**config.mk**
```make
export PLATFORM = asap7
export DESIGN_NAME = cw_encoder_top
export DESIGN_NICKNAME = d
export VERILOG_FILES = /design/src/rtl/cw_pkg.sv /design/src/rtl/cw_delta_acc.sv /design/src/rtl/cw_encoder_top.sv
export SDC_FILE = /design/constraint.sdc
export NUM_CORES = 1
export LEC_CHECK = 0
export BUFFER_PORTS_ARGS = -buffer_cell BUFx2_ASAP7_75t_R
export CAP_MARGIN = 20
export CORE_ASPECT_RATIO = 1.2
export CORE_UTILIZATION = 45
export CORNER = BC
export DETAILED_ROUTE_END_ITERATION = 7
export GPL_ROUTABILITY_DRIVEN = 0
export PLACE_DENSITY = 0.72
export REMOVE_ABC_BUFFERS = 1
export SLEW_MARGIN = 20
export SYNTH_ARGS = -nofsm -noshare
export SYNTH_HDL_FRONTEND = slang
export SYNTH_HIERARCHICAL = 1
export SYNTH_MINIMUM_KEEP_SIZE = 0
export SYNTH_SLANG_ARGS = --single-unit
```
**constraint.sdc**
```tcl
# times in ps, capacitances in fF
create_clock -name clk -period 480 [get_ports clk]
set_input_delay 96 -clock clk [delete_from_list [all_inputs] [get_ports clk]]
set_output_delay 96 -clock clk [all_outputs]
set_load 0.5 [all_outputs]
```
**src/rtl/cw_pkg.sv**
```systemverilog
// cw_pkg: shared constants, state enum and counter widths for the 20-8 constant-weight encoder/decoder
package cw_pkg;
  localparam int CW_W    = 20;
  localparam int CW_T    = 8;
  localparam int DELTA_W = 17;
  localparam int MSG_LEN = CW_T * DELTA_W;
  localparam int WCNT_W  = $clog2(CW_T);
  localparam int BCNT_W  = $clog2(DELTA_W);
  typedef enum logic {IDLE, SHIFT} state_t;
endpackage

```
**src/rtl/cw_delta_acc.sv**
```systemverilog
// cw_delta_acc: gap shift register, bit counter and position adder (in: clk, rst_b, i_clr, i_shift, i_bit, i_first; out: o_field_full, o_pos)
module cw_delta_acc
  import cw_pkg::*;
(
  input  logic            clk,
  input  logic            rst_b,
  input  logic            i_clr,
  input  logic            i_shift,
  input  logic            i_bit,
  input  logic            i_first,
  output logic            o_field_full,
  output logic [CW_W-1:0] o_pos
);
  logic [BCNT_W-1:0]  r_bit_cnt;
  logic [DELTA_W-2:0] r_sr;
  logic [CW_W-1:0]    r_prev;
  logic [CW_W-1:0]    w_gap;
  assign w_gap        = CW_W'({r_sr, i_bit});
  assign o_field_full = r_bit_cnt == BCNT_W'(DELTA_W - 1);
  assign o_pos        = i_first ? w_gap : r_prev + CW_W'(1) + w_gap;
  always_ff @(posedge clk or negedge rst_b) begin
    if (!rst_b) begin
      r_bit_cnt <= '0;
      r_sr      <= '0;
      r_prev    <= '0;
    end else if (i_clr) begin
      r_bit_cnt <= '0;
      r_sr      <= '0;
    end else if (i_shift) begin
      r_sr      <= {r_sr[DELTA_W-3:0], i_bit};
      r_bit_cnt <= o_field_full ? '0 : r_bit_cnt + BCNT_W'(1);
      r_prev    <= o_field_full ? o_pos : r_prev;
    end
  end
endmodule

```
**src/rtl/cw_encoder_top.sv**
```systemverilog
// cw_encoder_top: serial message to eight increasing 20-bit positions (in: clk, rst_b, start, bin_msg, msg_wr; out: msg_rdy, cw_word, cw_valid, cw_done)
module cw_encoder_top
  import cw_pkg::*;
(
  input  logic            clk,
  input  logic            rst_b,
  input  logic            start,
  input  logic            bin_msg,
  input  logic            msg_wr,
  output logic            msg_rdy,
  output logic [CW_W-1:0] cw_word,
  output logic            cw_valid,
  output logic            cw_done
);
  if ((64'(CW_T) << DELTA_W) > (64'(1) << CW_W)) begin : g_bad_params
    $error("cw_encoder_top: CW_T*2^DELTA_W exceeds 2^CW_W");
  end
  state_t            r_state, w_next;
  logic [WCNT_W-1:0] r_word_cnt;
  logic              w_xfer, w_clr, w_field_full, w_word_done, w_last;
  logic [CW_W-1:0]   w_pos;
  assign w_xfer      = msg_wr & msg_rdy;
  assign w_clr       = (r_state == IDLE) & start;
  assign w_word_done = w_xfer & w_field_full;
  assign w_last      = w_word_done & (r_word_cnt == WCNT_W'(CW_T - 1));
  cw_delta_acc u_acc (
    .clk         (clk),
    .rst_b       (rst_b),
    .i_clr       (w_clr),
    .i_shift     (w_xfer),
    .i_bit       (bin_msg),
    .i_first     (r_word_cnt == '0),
    .o_field_full(w_field_full),
    .o_pos       (w_pos)
  );
  always_ff @(posedge clk or negedge rst_b) begin
    if (!rst_b) r_state <= IDLE;
    else        r_state <= w_next;
  end
  always_comb begin
    w_next = (r_state == IDLE) ? (start ? SHIFT : IDLE) : (w_last ? IDLE : SHIFT);
  end
  always_comb begin
    msg_rdy = r_state == SHIFT;
  end
  always_ff @(posedge clk or negedge rst_b) begin
    if (!rst_b) begin
      r_word_cnt <= '0;
      cw_word    <= '0;
      cw_valid   <= 1'b0;
      cw_done    <= 1'b0;
    end else begin
      r_word_cnt <= w_clr ? '0 : w_word_done ? r_word_cnt + WCNT_W'(1) : r_word_cnt;
      cw_word    <= w_word_done ? w_pos : cw_word;
      cw_valid   <= w_word_done;
      cw_done    <= w_last;
    end
  end
endmodule
```
==> summary.txt, run 1 <==
Floorplanning
  • Die Y: 16.2 µm
  • Ports: 28
  • Starting Density: a little under half
  • # rows: 52
  • Die Area: 225 µm²
  • Core area: around 170 µm²
  • Die width: 13.9 µm

Timing
  • Clock period minus worst slack: between 300 and 400 ps
  • Final setup vio count: 0
  • Worst Clk Skew: between 2 and 3 ps
  • Peak Freq: 3120 MHz
  • Worst rel slew slack: about 28%
  • Slew Viols, Final: 0
  • Hold Vio Cnt, Final: 0
  • Least-Margin Pin Slew: 229 ps
  • Final Cycle Share: roughly two thirds
  • Setup TNS: 0 ps
  • RSZ-0062 raised after global routing: no

Global routing
  • Largest net degree at the start of global routing: slightly below 70
  • GRT Total Usage: 7.57%
  • Total grt overflow: 0
  • First-pass GRT wire length: 2.22 mm
  • Vias in the first global route: approximately 4700

Drt
  • Routed via count: approximately 5000
  • 1st-iter DRT viols: 90
  • Via/cell ratio: roughly 6.8
  • DR pass1 iterations: 2
  • WL per Instance: ~1.9 µm
  • DRC Markers: 0
  • Antenna Nets Post-Route: 0
  • Final wirelength: roughly 1.4 mm

Outcome
  • Outcome: finished clean

Power
  • Clock power frac: around 11%
  • Pwr per Cell Area: between 15000 and 20000 nW/µm²
  • Power, Total: 1.38 mW
  • Peak VDD IR: about 2.9 mV
  • Internal: approximately 830 µW
  • Comb power frac: roughly three fifths
  • Leakage: 46.9 nW
  • Switching Fraction: between 40% and 50%
  • Flop pwr share: ~28%
  • Net Sw Power: ~550 µW

Clock tree
  • Worst-path clk slew: between 15 and 20 ps
  • CTS Buf Count: 9
  • Worst-Skew Late Latency: about 47 ps
  • Post-CTS resize count: 0
  • Clk sink count: 67
  • Post-CTS Setup Inserts: 0
  • CTS root buf: BUFx4
  • H-tree depth: 3
  • Clock Tree Buf Depth: 2
  • CTS tree: built
  • Hold buffers post-CTS: 0

Critical path
  • Setup CP Type: in2reg
  • Worst R2R Path Depth: 7
  • Worst Path Arrival: between 300 and 400 ps
  • Critical path fanouts, max: 22
  • Crit path capture type: flip-flop
  • Startpoint types: input pin
  • Worst path required time: roughly 510 ps

Place
  • Cell Count Post-Placement: approximately 700
  • Hpwl dp: roughly 950 µm
  • # port buffers: 27

Synthesis
  • Ys flop type: DFFASRHQNx1
  • FF+latch count, synth: 67
  • Number of distinct library cells after synthesis: 48
  • Seq/Total Area, Yosys: 33.4%
  • Post-synth top area cell: DFFASRHQNx1
  • Synth warn: 33
  • Post-Syn Area per Cell: approximately 0.13 µm²
  • Post-Synthesis Cell Area: between 70 and 80 µm²
  • Synth Instances: between 500 and 600
  • Asr flop ratio synth: between 90% and 100%
  • Top cells by area, synth: DFFASRHQNx1 33%, NAND2x1 6.0%, XNOR2x2 4.4%
  • Synth top area share: 33.4%

Hold path
  • WHS Path Cells: 1
  • Worst Hold Class: reg2reg

Layout
  • Syn-to-layout area delta: 7.30%
  • Antenna diode count: 0
  • Share of layout cells above drive strength 1: roughly two fifths
  • Filler Cell Count: just under 900
  • Fin nets: between 600 and 700
  • Non-Filler Instances: between 700 and 800

Run
  • Max_cap viols: 0
## placed cells by master, fill, tap and decap left out, types with 5 or more instances in the layout
cell type and instances:
INVx1 59, DFFASRHQNx1 67, AND3x1 17, OR2x2 23, BUFx4 9, AND4x1 10, OAI21x1 9, OA211x2 21
NAND3x1 5, XOR2x2 13, OR4x1 9, AND2x2 36, MAJx2 15, AOI21x1 10, XNOR2x2 21, NAND2x1 52
AO211x2 6, NOR2x1 12, BUFx2 31, AND2x4 7, AO21x1 29, AO21x2 18, OR3x1 17, TIEHIx1 67
OA21x2 25
## kinds of logic after synthesis
| logic type | count (synthesis) | share of synthesized area [%] |
|---|---|---|
| AND/OR/NAND/NOR | 198 | 24.6 |
| AO/OA/AOI/OAI | 137 | 21.1 |
| buffers and inverters | 104 | 9.12 |
| flip-flops | 67 | 33.4 |
| XOR/XNOR | 41 | 8.78 |
| adder cells (fa/ha/maj) | 16 | 2.85 |
| other | 2 | 0.115 |
## per-layer routing
layer | wire length, µm | share of wire, % | global-route usage [%] | vias to the layer above
M1 | - | - | - | 1938
M2 | 512 | 37 | 15.8 | 2874
M6 | 0 | 0 | 0 | 0
M5 | 26 | 1.9 | 2.06 | 0
M7 | 0 | 0 | 0 | -
M4 | 79 | 5.8 | 1.53 | 28
M3 | 751 | 55 | 17.2 | 193
## worst max-delay path, stage by stage
cell and delay, ps:
BUFx2 13, NAND2x1 13, INVx1 19, INVx1 48
AND3x1 85, BUFx3 38, AND2x2 19, AO21x1 11
## stage by stage
step,hold slack [ps],area [µm²],worst slack (ps),util (%)
final,48.1,81.6,160,49.2
after global routing,49.3,81.6,154,49.2
after CTS,48.2,81.6,165,49.2
after detailed placement,47.7,80.0,116,48.2
after global placement,46.9,80.0,122,48.2
after floorplan,44.9,74.8,145,-
## layout make-up
cell class / count / area (µm²) / area share [%]
multi-input combinational: 392 / 43.7 / 53.5
clock inverter: 1 / 0.0729 / 0.0893
tap: 104 / 3.03 / 3.71
sequential: 67 / 25.4 / 31.1
tie: 67 / 2.93 / 3.59
clock buffer: 15 / 1.62 / 1.98
inverter: 62 / 2.78 / 3.41
timing repair buffer: 29 / 2.14 / 2.63
## synthesized netlist by cell type (8+ instances only)
cell type,count
AND2x2,36
AND3x1,17
AND4x1,10
AO21x1,29
AO21x2,18
AOI21x1,10
BUFx2,21
BUFx6f,8
DFFASRHQNx1,67
INVx1,59
MAJx2,15
NAND2x1,52
NOR2x1,12
OA211x2,21
OA21x2,25
OAI21x1,9
OR2x2,23
OR3x1,17
OR4x1,9
XNOR2x2,21
XOR2x2,13
## power by group through the flow
| stage | Clock [mW] | Sequential, mW | Combinational [mW] |
|---|---|---|---|
| 2_1_floorplan | 0 | 0.384 | 0.731 |
| 3_5_place_dp | 0 | 0.396 | 0.831 |
| 3_3_place_gp | 0 | 0.394 | 0.822 |
| 4_1_cts | 0.157 | 0.391 | 0.833 |
| 5_1_grt | 0.164 | 0.397 | 0.869 |
| 6_report | 0.156 | 0.391 | 0.831 |
## final timing paths
check                                          start                           end  slack, ps
min reg2reg                r_word_cnt[2]$_DFFE_PN0P_             cw_done$_DFF_PN0_         48
min in group asynchronous                      rst_b  u_acc/r_prev[16]$_DFFE_PN0P_         95
min                        r_word_cnt[2]$_DFFE_PN0P_             cw_done$_DFF_PN0_         48
max in group asynchronous                      rst_b    u_acc/r_sr[11]$_DFFE_PN0P_        342
max                                            start   u_acc/r_prev[1]$_DFFE_PN0P_        160
max reg2reg                        msg_rdy$_DFF_PN0_   u_acc/r_prev[1]$_DFFE_PN0P_        163
## state kept, by name, summed over array words and instances (netlist names)
signal and flops:
u_acc/r_sr 16, u_acc/r_bit_cnt 5, cw_word 20, cw_done 1, r_word_cnt 3, cw_valid 1, u_acc/r_prev 20, msg_rdy 1
Note: power is estimated with default switching activity, not from simulation.
==> inputs of run 2 (changes only) <==
==> constraint.sdc (replaced) <==
# times in ps, capacitances in fF
create_clock -name clk -period 300 [get_ports clk]
set_input_delay 60 -clock clk [delete_from_list [all_inputs] [get_ports clk]]
set_output_delay 60 -clock clk [all_outputs]
set_load 0.5 [all_outputs]
==> summary.txt, run 2 (synthesis gave the netlist of run 1 again) <==
Power
  • Comb power frac: 64.0% (+3.7 points)
  • Internal: 1.35 mW (+64%)
  • Net Sw Power: 923 µW (+67%)
  • Leakage: 50.3 nW (+7.2%)
  • Switching Fraction: 40.6% (+0.54 points)
  • Clock power frac: 10.4% (-0.9 points)
  • Flop pwr share: 25.6% (-2.7 points)
  • Pwr per Cell Area: 26800 nW/µm² (+59%)
  • Peak VDD IR: 5.16 mV (+77%)

Timing
  • Worst Clk Skew: 2.89 ps (-0.0336 ps)
  • Hold Vio Cnt, Final: 0 (unchanged)
  • Final setup vio count: 0 (unchanged)
  • Worst rel slew slack: 58.9% (+31 points)
  • RSZ-0062 raised after global routing: no
  • Final Cycle Share: 96.6%
  • Slew Viols, Final: 0 (unchanged)
  • Clock period minus worst slack: ~290 ps
  • Least-Margin Pin Slew: 131 ps (-97.9 ps)
  • Peak Freq: around 3500 MHz

Floorplanning
  • Ports: 28 (unchanged)
  • Die Y: 16.2 µm (unchanged)
  • # rows: 52 (unchanged)
  • Starting Density: 45.8% (unchanged)
  • Die width: 13.9 µm (unchanged)
  • Core area: 166 µm² (unchanged)
  • Die Area: 225 µm² (unchanged)

Drt
  • 1st-iter DRT viols: 127 (+41%)
  • WL per Instance: 1.90 µm (+2.0%)
  • Via/cell ratio: 6.70 (-2.0%)
  • Antenna Nets Post-Route: 0 (unchanged)
  • DR pass1 iterations: 4 (+2)
  • DRC Markers: 0 (unchanged)
  • Routed via count: 5182 (+3.0%)
  • Final wirelength: 1.47 mm (+7.2%)

Layout
  • Fin nets: 671 (+5.8%)
  • Final Cell Area: 84.9 µm² (+4.0%)
  • Non-Filler Instances: 774 (+5.0%)
  • Antenna diode count: 0 (unchanged)
  • Largest regs: cw_word (20), u_acc/r_prev (20), u_acc/r_sr (16)
  • Multi-input gate area: 43.7 µm² (unchanged)
  • Share of layout cells above drive strength 1: 41.8% (+3.4 points)
  • Syn-to-layout area delta: 11.6%
  • Most frequent cells in the layout: 67 x DFFASRHQNx1, 67 x TIEHIx1, 59 x INVx1
  • Post-layout util: 51.1% (+2.0 points)
  • Filler Cell Count: 875 (-0.91%)
  • FF+latch area: 25.4 µm² (unchanged)

Clock tree
  • Hold buffers post-CTS: 0 (unchanged)
  • CTS tree: built
  • CTS root buf: BUFx4
  • CTS Buf Count: 9 (unchanged)
  • Post-CTS Setup Inserts: 0 (unchanged)
  • Worst-Skew Late Latency: 48 ps (about the same)
  • Post-CTS resize count: 0 (unchanged)
  • H-tree depth: 3 (unchanged)
  • Clock Tree Buf Depth: 2 (unchanged)
  • Worst-path clk slew: 18 ps (+2 ps)
  • Clk sink count: 67 (unchanged)

Global routing
  • First-pass GRT wire length: 2.34 mm (+5.7%)
  • Vias in the first global route: 4959 (+4.9%)
  • GRT Total Usage: 8.05% (+0.48 points)
  • Largest net degree at the start of global routing: 35 (-49%)
  • Total grt overflow: 0 (unchanged)

Place
  • # port buffers: 27 (unchanged)
  • Cell Count Post-Placement: 758 (+5.1%)
  • Area post-placement: 83.3 µm² (+4.2%)
  • Hpwl dp: 1.05 mm (+11%)

Critical path
  • Worst Path Arrival: 323 ps (-29 ps)
  • Worst R2R Path Depth: 11 (+4)
  • Startpoint types: flip-flop
  • Worst path required time: 334 ps (-179 ps)
  • Critical path fanouts, max: 4 (-82%)
  • Setup CP Type: reg2reg
  • Crit path capture type: flip-flop

Outcome
  • Outcome: finished clean

Hold path
  • WHS Path Cells: 2 (+1)
  • Worst Hold Class: in2reg

Run
  • Max_cap viols: 0 (unchanged)
[run 2: changes by cell type in the layout (fill, tap and decap cells not counted), moves of 2 or more]
cell,before,now
BUFx3,2,37
BUFx2,31,28
BUFx6f,0,2
INVx5,0,2
[run 2: critical path, cell delays in order, from the launching register on]
cell	delay, ps
DFFASRHQNx1	53
INVx1	21
FAx1	23
MAJx2	25
MAJx2	23
OAI21x1	17
OA31x2	28
XNOR2x2	25
AND2x2	14
XNOR2x2	20
AND2x4	13
AO21x2	11
[run 2: cell type report]
type	count	area share, %
Multi-Input combinational cell	392	51.4
Sequential cell	67	29.9
Timing Repair Buffer	66	6.47
Tap cell	104	3.57
Tie cell	67	3.45
Inverter	62	3.28
Clock buffer	11	1.37
Clock inverter	5	0.515
[run 2: power by group through the flow]
stage	logic (mW)	clock network (mW)	registers, mW
finish	1.46	0.237	0.582
global route	1.51	0.251	0.589
CTS	1.46	0.240	0.582
detailed placement	1.45	0	0.591
global placement	1.43	0	0.588
floorplan	1.17	0	0.614
[run 2: through the flow]
step / TNS, ps / setup WS (ps) / hold slack (ps) / total power, mW
detailed placement: -4.17 / -3.67 / 47.8 / 2.04
floorplan: -44.9 / -16.4 / 43.1 / 1.78
global route: 0 / 1.61 / 22.3 / 2.35
finish: 0 / 10.2 / 26.2 / 2.28
global placement: -2.23 / -2.23 / 47.6 / 2.02
CTS: 0 / 9.59 / 24.2 / 2.28
[run 2: path summary, 6_finish.rpt]
path                                      startpoint                              to  slack [ps]
setup / recovery           u_acc/r_sr[0]$_DFFE_PN0P_         cw_word[14]$_DFFE_PN0P_          10
hold / removal                                 start               msg_rdy$_DFF_PN0_          26
setup reg to reg           u_acc/r_sr[0]$_DFFE_PN0P_         cw_word[14]$_DFFE_PN0P_          10
hold reg to reg              cw_word[19]$_DFFE_PN0P_         cw_word[19]$_DFFE_PN0P_          48
max in group asynchronous                      rst_b  u_acc/r_bit_cnt[3]$_DFFE_PN0P_         204
min in group asynchronous                      rst_b         cw_word[15]$_DFFE_PN0P_          28
[run 2: routing by layer]
metal	vias to the layer above	part of all wire (%)	routed length (µm)	global-route usage, %
M6	0	0	0	0
M4	31	5.9	87	1.51
M5	0	2.5	36	2.65
M7	-	0	0	0
M2	2954	36	523	16.2
M1	2010	-	-	-
M3	187	56	820	18.5
==> inputs of run 3 (changes only) <==
==> constraint.sdc (replaced) <==
# times in ps, capacitances in fF
create_clock -name clk -period 335 [get_ports clk]
set_input_delay 67 -clock clk [delete_from_list [all_inputs] [get_ports clk]]
set_output_delay 67 -clock clk [all_outputs]
set_load 0.5 [all_outputs]
==> summary.txt, run 3 (synthesis gave the netlist of run 1 again) <==
Global routing
  • M2 GRT Util: 16.4% (+0.22 points)
  • Total grt overflow: 0 (unchanged)
  • Vias in the first global route: 4882 (-1.6%)
  • GR Layer Usage M4: 1.60% (+0.088 points)
  • First-pass GRT wire length: 2.34 mm (-0.17%)
  • Busiest layer in global routing: M3
  • Largest net degree at the start of global routing: 37 (+5.7%)
  • GRT Total Usage: 8.02% (-0.033 points)
  • M3 Use GR: 18.3% (-0.15 points)

Layout
  • Fin nets: 648 (-3.4%)
  • Final Cell Area: 83.0 µm² (-2.3%)
  • Share of layout cells above drive strength 1: 39.5% (-2.3 points)
  • Most frequent cells in the layout: 67 x DFFASRHQNx1, 67 x TIEHIx1, 59 x INVx1
  • Antenna diode count: 0 (unchanged)
  • Largest regs: cw_word (20), u_acc/r_prev (20), u_acc/r_sr (16)
  • Syn-to-layout area delta: 9.02%
  • Post-layout util: 50.0% (-1.2 points)
  • Filler Cell Count: 862 (-1.5%)

Timing
  • Clock period minus worst slack: 298 ps (+7.74 ps)
  • Worst Clk Skew: 3.16 ps (+0.266 ps)
  • Worst rel slew slack: 61.6% (+2.7 points)
  • Final setup vio count: 0 (unchanged)
  • Slew Viols, Final: 0 (unchanged)
  • Peak Freq: 3360 MHz (-2.6%)
  • Hold Vio Cnt, Final: 0 (unchanged)
  • Setup TNS: 0 ps (unchanged)
  • Least-Margin Pin Slew: 123 ps (-8.55 ps)
  • Final Cycle Share: 88.8% (-7.8 points)
  • RSZ-0062 raised after global routing: no

Drt
  • M2 WL: 515 µm (-1.5%)
  • Routed via count: 5139 (-0.83%)
  • WL M3: 808 µm (-1.5%)
  • 1st-iter DRT viols: 101 (-20%)
  • DR pass1 iterations: 3 (-1)
  • Final wirelength: 1.44 mm (-2.2%)
  • DRC Markers: 0 (unchanged)
  • DR WL M4: 80 µm (-8.0%)
  • Via/cell ratio: 6.86 (+2.5%)
  • WL per Instance: 1.92 µm (+1.0%)
  • Antenna Nets Post-Route: 0 (unchanged)

Critical path
  • Crit path max-delay family: compound AO/OA/AOI/OAI gates
  • Setup slack, reg-to-reg: 37 ps (+27 ps)
  • Crit path capture type: flip-flop
  • CP bufs+invs: 0 (-1)
  • Worst path required time: 369 ps (+35 ps)
  • Critical-path cell list: XNOR2x1 > AO211x2 > AO21x2 > AO221x1 > NAND3x1 > AO21x1 > XNOR2x1 > AND2x2 > AO21x2
  • Startpoint types: flip-flop
  • Critical path fanouts, max: 10 (+6)
  • Setup CP Type: reg2reg
  • RR Endpoint: cw_word[11]$_DFFE_PN0P_
  • Reg-to-Reg Start: u_acc/r_prev[2]$_DFFE_PN0P_
  • Crit-path slowest cell: DFFASRHQNx1
  • CP max stage delay: 62 ps (+9 ps)
  • Worst Path Arrival: 331 ps (+8 ps)
  • Worst R2R Path Depth: 9 (-2)

Floorplanning
  • Die Area: 225 µm² (unchanged)
  • Core area: 166 µm² (unchanged)
  • Die Y: 16.2 µm (unchanged)
  • Ports: 28 (unchanged)
  • # rows: 52 (unchanged)
  • Die width: 13.9 µm (unchanged)
  • Starting Density: 45.8% (unchanged)

Clock tree
  • H-tree depth: 3 (unchanged)
  • Post-CTS Setup Inserts: 0 (unchanged)
  • Worst-Skew Late Latency: 47 ps (about the same)
  • Hold buffers post-CTS: 0 (unchanged)
  • Clock Tree Buf Depth: 2 (unchanged)
  • CTS root buf: BUFx4
  • Clk sink count: 67 (unchanged)
  • CTS Buf Count: 9 (unchanged)
  • Post-CTS resize count: 0 (unchanged)
  • Worst-path clk slew: 16 ps (about the same)
  • CTS tree: built

Hold path
  • WHS Path Cells: 2 (unchanged)
  • Hold path start: start
  • Hold path endpoint: msg_rdy$_DFF_PN0_
  • Worst Hold Class: in2reg

Place
  • # port buffers: 27 (unchanged)
  • Area post-placement: 81.3 µm² (-2.4%)
  • Hpwl dp: 1.02 mm (-3.2%)

Run
  • Max_cap viols: 0 (unchanged)

Power
  • Leakage: 48.3 nW (-3.8%)
  • Pwr per Cell Area: 24000 nW/µm² (-10%)
  • Peak VDD IR: 3.96 mV (-23%)

Outcome
  • Outcome: finished clean
[run 3: layout make-up]
| type | count | area [µm²] | area share (%) |
|---|---|---|---|
| inverter | 62 | 2.78 | 3.36 |
| timing repair buffer | 43 | 3.48 | 4.20 |
| multi-input combinational | 392 | 43.7 | 52.6 |
| tie | 67 | 2.93 | 3.53 |
| clock buffer | 13 | 1.57 | 1.90 |
| clock inverter | 1 | 0.0875 | 0.105 |
| tap | 104 | 3.03 | 3.66 |
| sequential | 67 | 25.4 | 30.6 |
[run 3: worst max-delay path by stage]
stage | start | endpoint | slack [ps] | cells past startpoint
floorplan | r_word_cnt[0]$_DFFE_PN0P_ | cw_word[15]$_DFFE_PN0P_ | 19 | 8
global placement | bin_msg | cw_word[14]$_DFFE_PN0P_ | 20 | 13
detailed placement | bin_msg | cw_word[14]$_DFFE_PN0P_ | 17 | 13
CTS | u_acc/r_prev[2]$_DFFE_PN0P_ | cw_word[11]$_DFFE_PN0P_ | 38 | 9
global route | u_acc/r_prev[2]$_DFFE_PN0P_ | cw_word[11]$_DFFE_PN0P_ | 30 | 9
finish | u_acc/r_prev[2]$_DFFE_PN0P_ | cw_word[11]$_DFFE_PN0P_ | 37 | 9
[run 3: layer usage]
| layer | vias to the layer above | part of all wire [%] |
|---|---|---|
| M1 | 1966 | - |
| M2 | 2930 | 36 |
| M3 | 211 | 56 |
| M4 | 32 | 5.6 |
| M5 | 0 | 2.1 |
| M6 | 0 | 0 |
| M7 | - | 0 |
[run 3: worst reg2reg max path, stage by stage (launching register included)]
cell	delay, ps
DFFASRHQNx1	62
XNOR2x1	25
AO211x2	21
AO21x2	26
AO221x1	52
NAND3x1	34
AO21x1	21
XNOR2x1	16
AND2x2	15
AO21x2	11
[run 3: where the power goes]
group | switching, mW | internal, mW
combinational | 0.570 | 0.656
sequential | 0.120 | 0.423
clock | 0.107 | 0.116
[run 3: through the flow]
step	worst slack, ps	total power [mW]	hold slack (ps)	instances
2_1_floorplan	18.6	1.60	44.9	588
3_3_place_gp	19.5	1.76	47.5	735
3_5_place_dp	17.4	1.77	47.9	735
4_1_cts	38.2	2.00	32.7	749
5_1_grt	30.4	2.06	32.1	749
6_report	37.5	1.99	35.2	749
